**config.mk**
```make
export PLATFORM = ihp-sg13g2
export DESIGN_NAME = scroll_message_display
export DESIGN_NICKNAME = d
export VERILOG_FILES = /design/src/rtl/scroll_message_display.sv
export SDC_FILE = /design/constraint.sdc
export NUM_CORES = 1
export LEC_CHECK = 0
export BUFFER_PORTS_ARGS = -buffer_cell sg13g2_buf_2
export CAP_MARGIN = 20
export CORE_ASPECT_RATIO = 1.1
export CORE_UTILIZATION = 60
export DETAILED_ROUTE_END_ITERATION = 7
export GPL_TIMING_DRIVEN = 0
export PLACE_DENSITY = 0.83
export SYNTH_ARGS = -nofsm -noshare
export SYNTH_HDL_FRONTEND = slang
export SYNTH_SLANG_ARGS = --single-unit
export TNS_END_PERCENT = 5
```
**constraint.sdc**
```tcl
create_clock -name clk -period 1.4 [get_ports clk]
set_input_delay 0.28 -clock clk [delete_from_list [all_inputs] [get_ports clk]]
set_output_delay 0.28 -clock clk [all_outputs]
set_load 0.02 [all_outputs]
```
**src/rtl/scroll_message_display.sv**
```systemverilog
// ============================================================================
// Module   : scroll_message_display
// Brief    : Writable message buffer shown through a rotating DIGITS-wide window.
// Revision : 1.0 - initial release
// ============================================================================
`default_nettype none

module scroll_message_display #(
    parameter int DIGITS   = 4,
    parameter int MSG_LEN  = 8,
    parameter int CHAR_W   = 2,
    parameter int TICK_DIV = 50000000
) (
    input  logic                         clk,
    input  logic                         reset,
    input  logic                         enable,
    input  logic                         dir,
    input  logic                         step,
    input  logic                         wr_en,
    input  logic [$clog2(MSG_LEN)-1:0]   wr_addr,
    input  logic [CHAR_W-1:0]            wr_data,
    output logic [DIGITS*CHAR_W-1:0]     digit_codes,
    output logic [$clog2(MSG_LEN)-1:0]   offset,
    output logic                         wrap
);

    localparam int AW = $clog2(MSG_LEN);
    localparam int PW = (TICK_DIV > 1) ? $clog2(TICK_DIV) : 1;

    localparam logic [PW-1:0] c_tick_max = PW'(TICK_DIV - 1);
    localparam logic [AW-1:0] c_last     = AW'(MSG_LEN - 1);
    localparam logic [AW:0]   c_len      = (AW + 1)'(MSG_LEN);

    function automatic logic [DIGITS*CHAR_W-1:0] f_init_window();
        logic [DIGITS*CHAR_W-1:0] v;
        v = '0;
        for (int k = 0; k < DIGITS; k++) begin
            v[(DIGITS-1-k)*CHAR_W +: CHAR_W] = CHAR_W'(k % MSG_LEN);
        end
        return v;
    endfunction

    localparam logic [DIGITS*CHAR_W-1:0] c_init_codes = f_init_window();

    logic [PW-1:0]             r_presc_q,  w_presc_d;
    logic [AW-1:0]             r_offset_q, w_offset_d;
    logic                      r_wrap_q,   w_wrap_d;
    logic [CHAR_W-1:0]         r_msg_q [MSG_LEN];
    logic [CHAR_W-1:0]         w_msg_d [MSG_LEN];
    logic [DIGITS*CHAR_W-1:0]  r_codes_q,  w_codes_d;
    logic                      w_tick;
    logic                      w_advance;

    always_comb begin
        w_tick     = enable && (r_presc_q == c_tick_max);
        w_advance  = w_tick || step;
        w_presc_d  = r_presc_q;
        w_offset_d = r_offset_q;
        w_wrap_d   = 1'b0;
        w_msg_d    = r_msg_q;

        // A manual step restarts the prescaler so the next auto tick is a full period away.
        if (w_advance) begin
            w_presc_d = '0;
        end else if (enable) begin
            w_presc_d = r_presc_q + PW'(1);
        end

        if (w_advance) begin
            if (!dir) begin
                w_offset_d = (r_offset_q == c_last) ? '0 : r_offset_q + AW'(1);
                w_wrap_d   = (r_offset_q == c_last);
            end else begin
                w_offset_d = (r_offset_q == '0) ? c_last : r_offset_q - AW'(1);
                w_wrap_d   = (r_offset_q == '0);
            end
        end

        if (wr_en && ({1'b0, wr_addr} < c_len)) begin
            w_msg_d[wr_addr] = wr_data;
        end
    end

    // Per-digit index: k mod MSG_LEN is an elaboration constant, so one conditional
    // subtract suffices at run time.
    for (genvar k = 0; k < DIGITS; k++) begin : g_digit
        localparam int c_k_mod = k % MSG_LEN;
        logic [AW:0]   w_sum;
        logic [AW-1:0] w_idx;
        assign w_sum = {1'b0, r_offset_q} + (AW + 1)'(c_k_mod);
        assign w_idx = (w_sum >= c_len) ? AW'(w_sum - c_len) : AW'(w_sum);
        assign w_codes_d[(DIGITS-1-k)*CHAR_W +: CHAR_W] = r_msg_q[w_idx];
    end

    always_ff @(posedge clk) begin
        if (reset) begin
            r_presc_q  <= '0;
            r_offset_q <= '0;
            r_wrap_q   <= 1'b0;
            r_codes_q  <= c_init_codes;
            for (int i = 0; i < MSG_LEN; i++) begin
                r_msg_q[i] <= CHAR_W'(i);
            end
        end else begin
            r_presc_q  <= w_presc_d;
            r_offset_q <= w_offset_d;
            r_wrap_q   <= w_wrap_d;
            r_codes_q  <= w_codes_d;
            for (int i = 0; i < MSG_LEN; i++) begin
                r_msg_q[i] <= w_msg_d[i];
            end
        end
    end

    assign digit_codes = r_codes_q;
    assign offset      = r_offset_q;
    assign wrap        = r_wrap_q;

endmodule

`default_nettype wire

```
### After elaboration in Yosys (flattened, before gate mapping)

Cells that the tools add are included.

* register bits: 54
* bits of input ports: 11
* word-level logic and storage cells: 69

* add/subtract/negate cells: 10
* magnitude comparators: 10
* eq/ne operators: 2
* mux-type cells: 23
* bitwise operators: 6
* reduce and logical (&&, ||, !) cells: 6

Operators with widths (count)
* greater-or-equal comparator 4 bit (second input constant): 8
* adder 26 x 1 -> 26 bit (second input constant): 1
* == test 26 bit (second input constant): 1
* binary-select mux 2 bit (select 3 bit): 4
* 2-to-1 mux 3 bit: 7
* inverter 3 -> 4 bit: 5
* 2-to-1 mux 2 bit: 9
* bitwise mux 16 bit: 1
* subtractor 3 x 1 -> 3 bit (second input constant): 5
* adder 3 x 2 -> 4 bit (second input constant): 2
* demux 2 bit (select 3 bit): 1
* adder 3 x 1 -> 4 bit (second input constant): 1
* greater-or-equal comparator 3 x 4 -> 1 bit (second input constant): 1
* less-than comparator 4 x 1 -> 1 bit (second input constant): 1
* OR reduction 2 bit: 2
* adder 3 x 1 -> 3 bit (second input constant): 1
* == test 3 bit (second input constant): 1
* logical NOT 3 bit: 1
* logical AND 1 bit: 2
* logical OR 1 bit: 1
* 2-to-1 mux 1 bit: 1
* inverter 1 bit: 1

### Logic depth before layout (Yosys ltp)

Gate-level depths: netlist of the first run.

* depth after elaboration: 7
* depth in mapped cells: 7
* gate-level depth less buffers: 5

### Worst setup path after synthesis of the first run

OpenSTA, ideal clock, no wires.

* path type: in2reg
* start point: input port enable
* end point: register r_presc_q[12]
* data arrival time: 1.112 ns
* data required time: 1.280 ns
* slack: 0.167 ns
* stages: 7
* cells stage by stage: nand3_1 nor3_2 and4_2 or3_1 buf_8 buf_8 nor2_1

* cells in the longest elaborated chain, start to end: 3

Ends and longest elaborated chain
* from (decl): RTL line 16 `input logic enable,`
* logical AND 1 bit: RTL line 55 `w_tick = enable && (r_presc_q == c_tick_max);`
* logical OR 1 bit: RTL line 56 `w_advance = w_tick || step;`
* OR reduction 2 bit (no line)
* to (signal assigned): RTL line 105 `r_presc_q <= w_presc_d;`
* to (decl): RTL line 45 `logic [PW-1:0] r_presc_q, w_presc_d;`

Parallel ways exist; a longest one is shown, timed or not.
A chain may end at the register's enable or synchronous reset.

### Final worst setup path of the first run

* start point: register r_presc_q[1]
* end point: register r_presc_q[21]

* cells in the longest elaborated chain, start to end: 4

Ends and longest elaborated chain
* parallel branches: the longest is 4 deep, another holds adder 26 x 1 -> 26 bit

Several ways; the timed one is not identified.

==> results of run 1 <==
[per-layer routing]
metal   vias up  GRT usage  wire, µm
Metal1     1238          -         -
Metal5        -          0         0
Metal3       83      0.114      3710
Metal4        0          0       450
Metal2     1063      0.207      4770
[stage by stage]
step	TNS, ns	instance area, µm²
final	0	6370
after floorplan	0	5810
after detailed placement	-5.47	6090
after CTS	0	6290
after global routing	-0.0591	6370
after global placement	-1.79	6010
[worst max-delay path by stage]
| stage | from | to | slack (ns) | cells past startpoint |
|---|---|---|---|---|
| after floorplan | enable | r_presc_q[12]$_SDFFE_PP0P_ | 0.17 | 7 |
| after global placement | enable | r_presc_q[2]$_SDFFE_PP0P_ | -0.09 | 8 |
| after detailed placement | enable | r_presc_q[2]$_SDFFE_PP0P_ | -0.31 | 9 |
| after CTS | r_presc_q[2]$_SDFFE_PP0P_ | r_presc_q[2]$_SDFFE_PP0P_ | 0.008 | 8 |
| after global routing | r_presc_q[0]$_SDFFE_PP0P_ | r_presc_q[21]$_SDFFE_PP0P_ | -0.03 | 8 |
| final | r_presc_q[1]$_SDFFE_PP0P_ | r_presc_q[21]$_SDFFE_PP0P_ | 0.06 | 8 |
[sequential cells by signal, summed over array words and instances, names as in the netlist]
name	count
r_presc_q	26
offset	3
wrap	1
digit_codes	8
r_msg_q	16
[power by group]
part / total (mW) / switching, mW / internal, mW
Clock: 0.551 / 0.310 / 0.241
Sequential: 2.13 / 0.0233 / 2.11
Combinational: 0.424 / 0.204 / 0.219
[critical path, cell delays in order, from the launching register on]
cell,delay [ns]
dfrbpq_1,0.21
nand3_1,0.16
buf_2,0.13
nor3_2,0.13
buf_2,0.12
buf_2,0.12
nand4_1,0.16
xor2_1,0.14
nor2_1,0.06
[what timing repair did]
action,CTS,global route
setup buffers,4,0
pin swaps,3,5
setup endpoints to repair,20,21
hold buffers,0,0
gates resized for setup,6,16
[area by class of cell]
type / instances / area, µm²
buffer: 13 / 147
timing repair buffer: 37 / 361
clock inverter: 2 / 10.9
clock buffer: 9 / 131
multi-input combinational: 220 / 2640
fill: 396 / 2490
inverter: 7 / 38.1
tie: 54 / 392
sequential: 54 / 2650
[cell families after synthesis]
group,Yosys count,share of synthesized area
AO/OA/AOI/OAI,20,0.0337
XOR/XNOR,29,0.0775
other,1,0.00134
multiplexers,21,0.125
AND/OR/NAND/NOR,150,0.241
buffers and inverters,20,0.0341
flip-flops,54,0.487
[placed cells by master (no fill, tap or decap), types with 7 or more instances in the layout]
cell type / netlist / final
and2_1: 7 / 7
nand2b_1: 10 / 10
xnor2_1: 10 / 10
mux4_1: 15 / 15
xor2_1: 19 / 19
nor2b_1: 10 / 10
buf_1: 8 / 16
a21oi_1: 11 / 11
nand4_1: 10 / 10
nand2_1: 26 / 26
buf_4: 0 / 11
nand3_1: 23 / 23
inv_1: 7 / 9
o21ai_1: 8 / 8
buf_2: 2 / 27
dfrbpq_1: 54 / 50
nor2_1: 42 / 42
tiehi: 1 / 54
==> flow_summary.yaml, run 1 <==
status:
  status: "finished clean"
critical_path:
  timing.critical_path.from_type: "flip-flop"
  worst-endpoint-arrival_ns: 1.46
  critical_path_required_ns: 1.51
  cp_class: "reg2reg"
  worst_r2r_endpoint: "r_presc_q[21]$_SDFFE_PP0P_"
  cp-end-kind: "flip-flop"
  worst-r2r-setup-slack_ns: 0.06
  rr_startpoint: "r_presc_q[1]$_SDFFE_PP0P_"
  rr_worst_depth: 8
  critical_path.max_fanout: 8
synth:
  synth.top_cell.area_share: 0.487
  postSynthAreaPerCell_um2: 18.4
  netlist_top_cells_count: "dfrbpq_1 (54), nor2_1 (42), nand2_1 (26)"
  synth.cell_area_um2: 5430
  yosysMostFrequentCell: "dfrbpq_1"
  post_synthesis_instance_total: 295
  synth.yosys.warnings: 1
  yosys.cell_types.count: 30
  ys_seq_elements: 54
  synth_seq_area_share: 0.487
  ys.flop_type: "dfrbpq_1"
  post_synth_main_area_contributors: "dfrbpq_1 (49%), mux4_1 (11%), nor2_1 (5.6%)"
  post-synth-top-area-cell: "dfrbpq_1"
timing:
  tightest_slew_ns: 0.305
  timing.hold.ws_ns: 0.261
  final-setup-viol-count: 0
  grt_setup_unrepaired: "yes"
  finalWorstSetupSlack_ns: 0.0562
  min_period_over_period: 0.960
  period_needed_ns: 1.34
  timing.fmax_ghz: 0.744
  fanout_violations: 0
  skew_ns: 0.00266
  max_slew_headroom: 0.878
  final_hold_viol_count: 0
  maxSlewViolCount: 0
min_path:
  hp-class: "in2reg"
  hold-path-cell-count: 3
  hold_path_end: "r_presc_q[0]$_SDFFE_PP0P_"
  timing.hold.worst.start: "enable"
power_and_ir_drop:
  pwr_density_cell_nw_per_um2: 488
  total_leakage_power_nw: 190
  total_power_mw: 3.11
  vdd_drop_max_uv: 5380
floorplan:
  core.rowCount: 26
  floorplan.die_area_um2: 16900
  floorplan.initialDensity: 0.612
  die_outline_width_um: 126
  core_region_area_um2: 8870
  taps: 0
  die-height_um: 135
  pin_count: 23
finish:
  num-nets-final: 407
  final-instance-count-excl-fill: 396
  drive_gt1_frac: 0.136
  area.growth.synth_to_final_pct: 17.4
  ant_diodes: 0
  fin_util: 0.719
cts:
  cts_made_buffers: 9
  cts_max_path_buffers: 2
  clock_sinks: 54
  source_to_sink_clock_delay_at_the_later_pin_of_the_worst_skew_pair_ns: 0.23
  htreeDepth: 3
  clock-root-buffer: "buf_4"
  clk_pin_slew_worst_paths_ns: 0.05
  cts_tree: "built"
job:
  max_cap_viol_count: 0
detailed_routing:
  postRouteWirelength_um: 8930
  postRouteAntennaNets: 0
  vias_per_cell: 6.02
  first_pass_iters: 4
  via_count: 2384
  post_drt_wl_per_cell_um: 22.5
  drc: 0
  drt_iter0_drc: 142
placed_design:
  io_buffers: 22
  place.gp.congestion: 0.483
  dpl.cell_count: 381
  detailed_place_hpwl_um: 6930
  dp_slack_ns: -0.312
global_routing:
  first_global_vias: 2434
  grt_antenna_before_repair: 0
  pin_count_of_the_biggest_net_entering_global_routing: 9
  grt_first_pass_wirelength_um: 14600
  gr-total-overflow: 0
  total_routing_usage_gr: 0.0772
Power figures use the tool's default switching activity.
==> run 2: changes to the inputs <==
GPL_TIMING_DRIVEN = 1   (was 0)
==> flow_summary.yaml, run 2 (same netlist as run 1, synthesis figures left out) <==
status:
  status: "finished clean"
critical_path:
  worst-endpoint-arrival_ns: 1.41
  cp-end-kind: "flip-flop"
  critical_path_required_ns: 1.51
  worst-r2r-setup-slack_ns: 0.1
  critical_path.max_stage_delay_ns: 0.28
  cp_cell_sequence: "nand3_1, buf_1, nor4_1, nand3_1, xor2_1, nor2_1"
  timing.critical_path.from_type: "flip-flop"
  cp_class: "reg2reg"
  cpMostUsedCell: "nand3_1"
  crit_buf_inv: 1
  critPathLaunch: "r_presc_q[0]$_SDFFE_PP0P_"
  timing.critical_path.max_delay_family: "simple AND/OR/NAND/NOR gates"
  critical_path.max_fanout: 4
  rr_startpoint: "r_presc_q[0]$_SDFFE_PP0P_"
  cpMaxStageDelayCell: "nor4_1"
floorplan:
  core.rowCount: 26
  floorplan.die_area_um2: 16900
  taps: 0
  core_region_area_um2: 8870
  floorplan.initialDensity: 0.612
  pin_count: 23
  die_outline_width_um: 126
  die-height_um: 135
power_and_ir_drop:
  pwr_density_cell_nw_per_um2: 497
  total_leakage_power_nw: 197
  vdd_drop_max_uv: 3420
  share_comb_of_total_power: 0.125
  p_clk_frac: 0.181
  sequentialPowerShare: 0.695
  switchingPower_mw: 0.534
  power.switching_fraction: 0.173
  power.internal_mw: 2.55
timing:
  final-setup-viol-count: 0
  tightest_slew_ns: 0.293
  max_slew_headroom: 0.883
  period_needed_ns: 1.30
  grt_setup_unrepaired: "yes"
  maxSlewViolCount: 0
  timing.hold.ws_ns: 0.262
  final_hold_viol_count: 0
  fanout_violations: 0
  skew_ns: 0.00624
  min_period_over_period: 0.931
  timing.fmax_ghz: 0.767
detailed_routing:
  drt_iter0_drc: 225
  post_drt_wl_per_cell_um: 21.7
  via_count: 2277
  postRouteWirelength_um: 8490
  first_pass_iters: 4
  postRouteAntennaNets: 0
  vias_per_cell: 5.82
  drc: 0
cts:
  cts_made_buffers: 9
  postCtsHoldBufs: 0
  cts_max_path_buffers: 2
  clk_pin_slew_worst_paths_ns: 0.05
  clock_sinks: 54
  clock-root-buffer: "buf_4"
  source_to_sink_clock_delay_at_the_later_pin_of_the_worst_skew_pair_ns: 0.23
  htreeDepth: 3
  cts_tree: "built"
finish:
  num-nets-final: 402
  largest-register: "r_presc_q"
  drive_gt1_frac: 0.0997
  area.growth.synth_to_final_pct: 14.3
  ant_diodes: 0
  largest_register_ff_count: 26
  most-common-layout-cells: "dfrbpq_1 (54), tiehi (54), nor2_1 (42)"
  final-instance-count-excl-fill: 391
  fin_util: 0.700
placed_design:
  io_buffers: 22
  dpl.cell_count: 380
  detailed_place_hpwl_um: 6750
  place.gp.congestion: 0.484
global_routing:
  grt_first_pass_wirelength_um: 14100
  grt_antenna_before_repair: 0
  pin_count_of_the_biggest_net_entering_global_routing: 9
  first_global_vias: 2260
  gr-total-overflow: 0
  total_routing_usage_gr: 0.0751
min_path:
  timing.hold.worst.start: "enable"
  hp-class: "in2reg"
job:
  max_cap_viol_count: 0
## run 2: what timing repair did
item / 4_1_cts / 5_1_grt
endpoints found under the setup margin: 0 / 4
setup buffers: 0 / 0
resized for setup: 0 / 2
endpoints found under the hold margin: 0 / 0
## run 2: worst reg2reg max path, delay by kind of cell, from the launching register on
kind          cells  stage delay (ns)
flops             1             0.22
simple gates      4             0.70
buf+inv           1             0.14
xor+xnor          1             0.13
## run 2: per-stage QoR
stage	power, mW	setup WS (ns)	setup TNS [ns]	instance area, µm²
2_1_floorplan	2.46	0.167	0	5810
3_3_place_gp	2.54	0.0576	0	6050
3_5_place_dp	2.55	0.0170	0	6050
4_1_cts	3.10	0.0768	0	6200
5_1_grt	3.20	-0.0127	-0.0127	6210
6_report	3.09	0.0961	0	6210
## run 2: area by class of cell
class	instances	area (µm²)
inverters	7	38.1
fillers	411	2660
tie cells	54	392
clock inverters	2	10.9
flip-flops and latches	54	2650
repair buffers	45	390
multi-input cells	220	2600
clock buffers	9	131
## run 2: power by group through the flow
stage / sequential [mW] / clock (mW) / combinational [mW]
after detailed placement: 2.17 / 0 / 0.380
after global placement: 2.17 / 0 / 0.369
final: 2.14 / 0.558 / 0.384
after floorplan: 2.18 / 0 / 0.278
after global routing: 2.15 / 0.632 / 0.420
after CTS: 2.14 / 0.576 / 0.381
## run 2: worst paths after layout
| kind | to | cells past startpoint |
|---|---|---|
| max | r_presc_q[14]$_SDFFE_PP0P_ | 6 |
| min | r_presc_q[0]$_SDFFE_PP0P_ | 3 |
| max reg2reg | r_presc_q[14]$_SDFFE_PP0P_ | 6 |
| min reg2reg | r_presc_q[4]$_SDFFE_PP0P_ | 2 |
## run 2: layer usage
layer / vias up / wire length, µm / global-route usage
Metal5: - / 0 / 0
Metal4: 0 / 453 / 0
Metal1: 1222 / - / -
Metal2: 992 / 4550 / 0.214
Metal3: 63 / 3490 / 0.102
==> run 3: changes to the inputs <==
CELL_PAD_IN_SITES_DETAIL_PLACEMENT = 0   (was unset)
CELL_PAD_IN_SITES_GLOBAL_PLACEMENT = 1   (was unset)
CORE_UTILIZATION = 49   (was 60)
PLACE_DENSITY = 0.82   (was 0.83)
==> flow_summary.yaml, run 3 (same netlist as run 1, synthesis figures left out) <==
status:
  status: "finished clean"
placed_design:
  io_buffers: 22
  dpl.cell_count: 382
  detailed_place_hpwl_um: 6250
  dp_slack_ns: 0.0482
  place.gp.congestion: 0.474
critical_path:
  cp-end-kind: "flip-flop"
  critical_path.max_fanout: 7
  rr_startpoint: "r_presc_q[7]$_SDFFE_PP0P_"
  cp_class: "reg2reg"
  rr_worst_depth: 8
  worst-r2r-setup-slack_ns: 0.14
  timing.critical_path.from_type: "flip-flop"
  worst-endpoint-arrival_ns: 1.37
  critical_path_required_ns: 1.51
  critPathLaunch: "r_presc_q[7]$_SDFFE_PP0P_"
  worst_r2r_endpoint: "r_presc_q[21]$_SDFFE_PP0P_"
floorplan:
  die-height_um: 145
  floorplan.initialDensity: 0.514
  core_region_area_um2: 10600
  pin_count: 23
  core.rowCount: 28
  taps: 0
  floorplan.die_area_um2: 19700
  die_outline_width_um: 135
detailed_routing:
  first_pass_iters: 4
  detailroute.wirelength.metal3_um: 3810
  post_drt_wl_per_cell_um: 20.5
  postRouteWirelength_um: 8040
  metal2Wirelength_um: 4200
  metal4_length_um: 31
  postRouteAntennaNets: 0
  drc: 0
  drt_iter0_drc: 79
  vias_per_cell: 5.49
  via_count: 2159
cts:
  clk_pin_slew_worst_paths_ns: 0.05
  htreeDepth: 3
  cts_max_path_buffers: 2
  clock-root-buffer: "buf_4"
  cts_made_buffers: 9
  clock_sinks: 54
  cts_tree: "built"
  source_to_sink_clock_delay_at_the_later_pin_of_the_worst_skew_pair_ns: 0.23
  postCtsHoldBufs: 0
  cts_resized: 0
  post-cts-setup-buffers: 0
timing:
  fanout_violations: 0
  final_hold_viol_count: 0
  max_slew_headroom: 0.884
  maxSlewViolCount: 0
  grt_setup_unrepaired: "no"
  finalSetupTns_ns: 0
  skew_ns: 0.00466
  finalWorstSetupSlack_ns: 0.136
  timing.fmax_ghz: 0.791
  period_needed_ns: 1.26
  tightest_slew_ns: 0.290
  final-setup-viol-count: 0
  min_period_over_period: 0.903
global_routing:
  grt_antenna_before_repair: 0
  gr-total-overflow: 0
  first_global_vias: 2256
  pin_count_of_the_biggest_net_entering_global_routing: 9
  total_routing_usage_gr: 0.0597
  grt_first_pass_wirelength_um: 13500
power_and_ir_drop:
  pwr_density_cell_nw_per_um2: 496
  vdd_drop_max_uv: 3410
  total_leakage_power_nw: 299
  share_comb_of_total_power: 0.123
  power.internal_mw: 2.55
  p_clk_frac: 0.184
  total_power_mw: 3.09
  switchingPower_mw: 0.532
  sequentialPowerShare: 0.693
  power.switching_fraction: 0.172
finish:
  drive_gt1_frac: 0.102
  largest_register_ff_count: 26
  final-instance-count-excl-fill: 393
  largest-register: "r_presc_q"
  ant_diodes: 0
  num-nets-final: 404
  fin_util: 0.589
  most-common-layout-cells: "dfrbpq_1 (54), tiehi (54), nor2_1 (42)"
  area.growth.synth_to_final_pct: 14.6
min_path:
  hp-class: "in2reg"
  timing.hold.worst.start: "reset"
  hold_path_end: "r_msg_q[14]$_SDFFE_PP0P_"
  hold-path-cell-count: 2
job:
  max_cap_viol_count: 0
-- run 3: changes by cell type in the layout (fill, tap and decap cells not counted), sizes merged --
cell	delta
buf	+2
-- run 3: critical path: stages, from the launching register on --
cell and delay, ns:
dfrbpq_1 0.19, buf_1 0.13, nand4_1 0.14, nor3_1 0.11, buf_2 0.15, buf_8 0.10, nand4_1 0.13, xor2_1 0.13
nor2_1 0.06
-- run 3: per-layer routing --
metal,track usage,share of wire,vias to the layer above
Metal4,0,0.0039,0
Metal2,0.139,0.52,927
Metal1,-,-,1223
Metal5,0,0,-
Metal3,0.103,0.47,9
-- run 3: metrics by stage --
stage / hold WS, ns / cell area (µm²)
final: 0.219 / 6220
after detailed placement: 0.323 / 6080
after floorplan: 0.298 / 5810
after CTS: 0.216 / 6220
after global routing: 0.208 / 6220
after global placement: 0.314 / 6080
-- run 3: worst max path at each step --
stage               slack (ns)                          to  cells past startpoint
global placement          0.07  r_presc_q[18]$_SDFFE_PP0P_                      9
detailed placement        0.05  r_presc_q[21]$_SDFFE_PP0P_                      9
finish                    0.14  r_presc_q[21]$_SDFFE_PP0P_                      8
floorplan                 0.17  r_presc_q[12]$_SDFFE_PP0P_                      7
CTS                       0.13  r_presc_q[21]$_SDFFE_PP0P_                      6
global route              0.03   r_presc_q[9]$_SDFFE_PP0P_                      6
-- run 3: cell type report --
cell class	count	area [µm²]
Timing Repair Buffer	47	414
Inverter	7	38.1
Clock buffer	9	131
Multi-Input combinational cell	220	2590
Fill cell	551	4350
Tie cell	54	392
Sequential cell	54	2650
Clock inverter	2	10.9
-- run 3: power by group through the flow --
stage          Sequential (mW)  Clock (mW)  Combinational [mW]
2_1_floorplan             2.18           0               0.278
3_3_place_gp              2.17           0               0.378
3_5_place_dp              2.17           0               0.382
4_1_cts                   2.14       0.597               0.383
5_1_grt                   2.14       0.655               0.417
6_report                  2.14       0.567               0.381
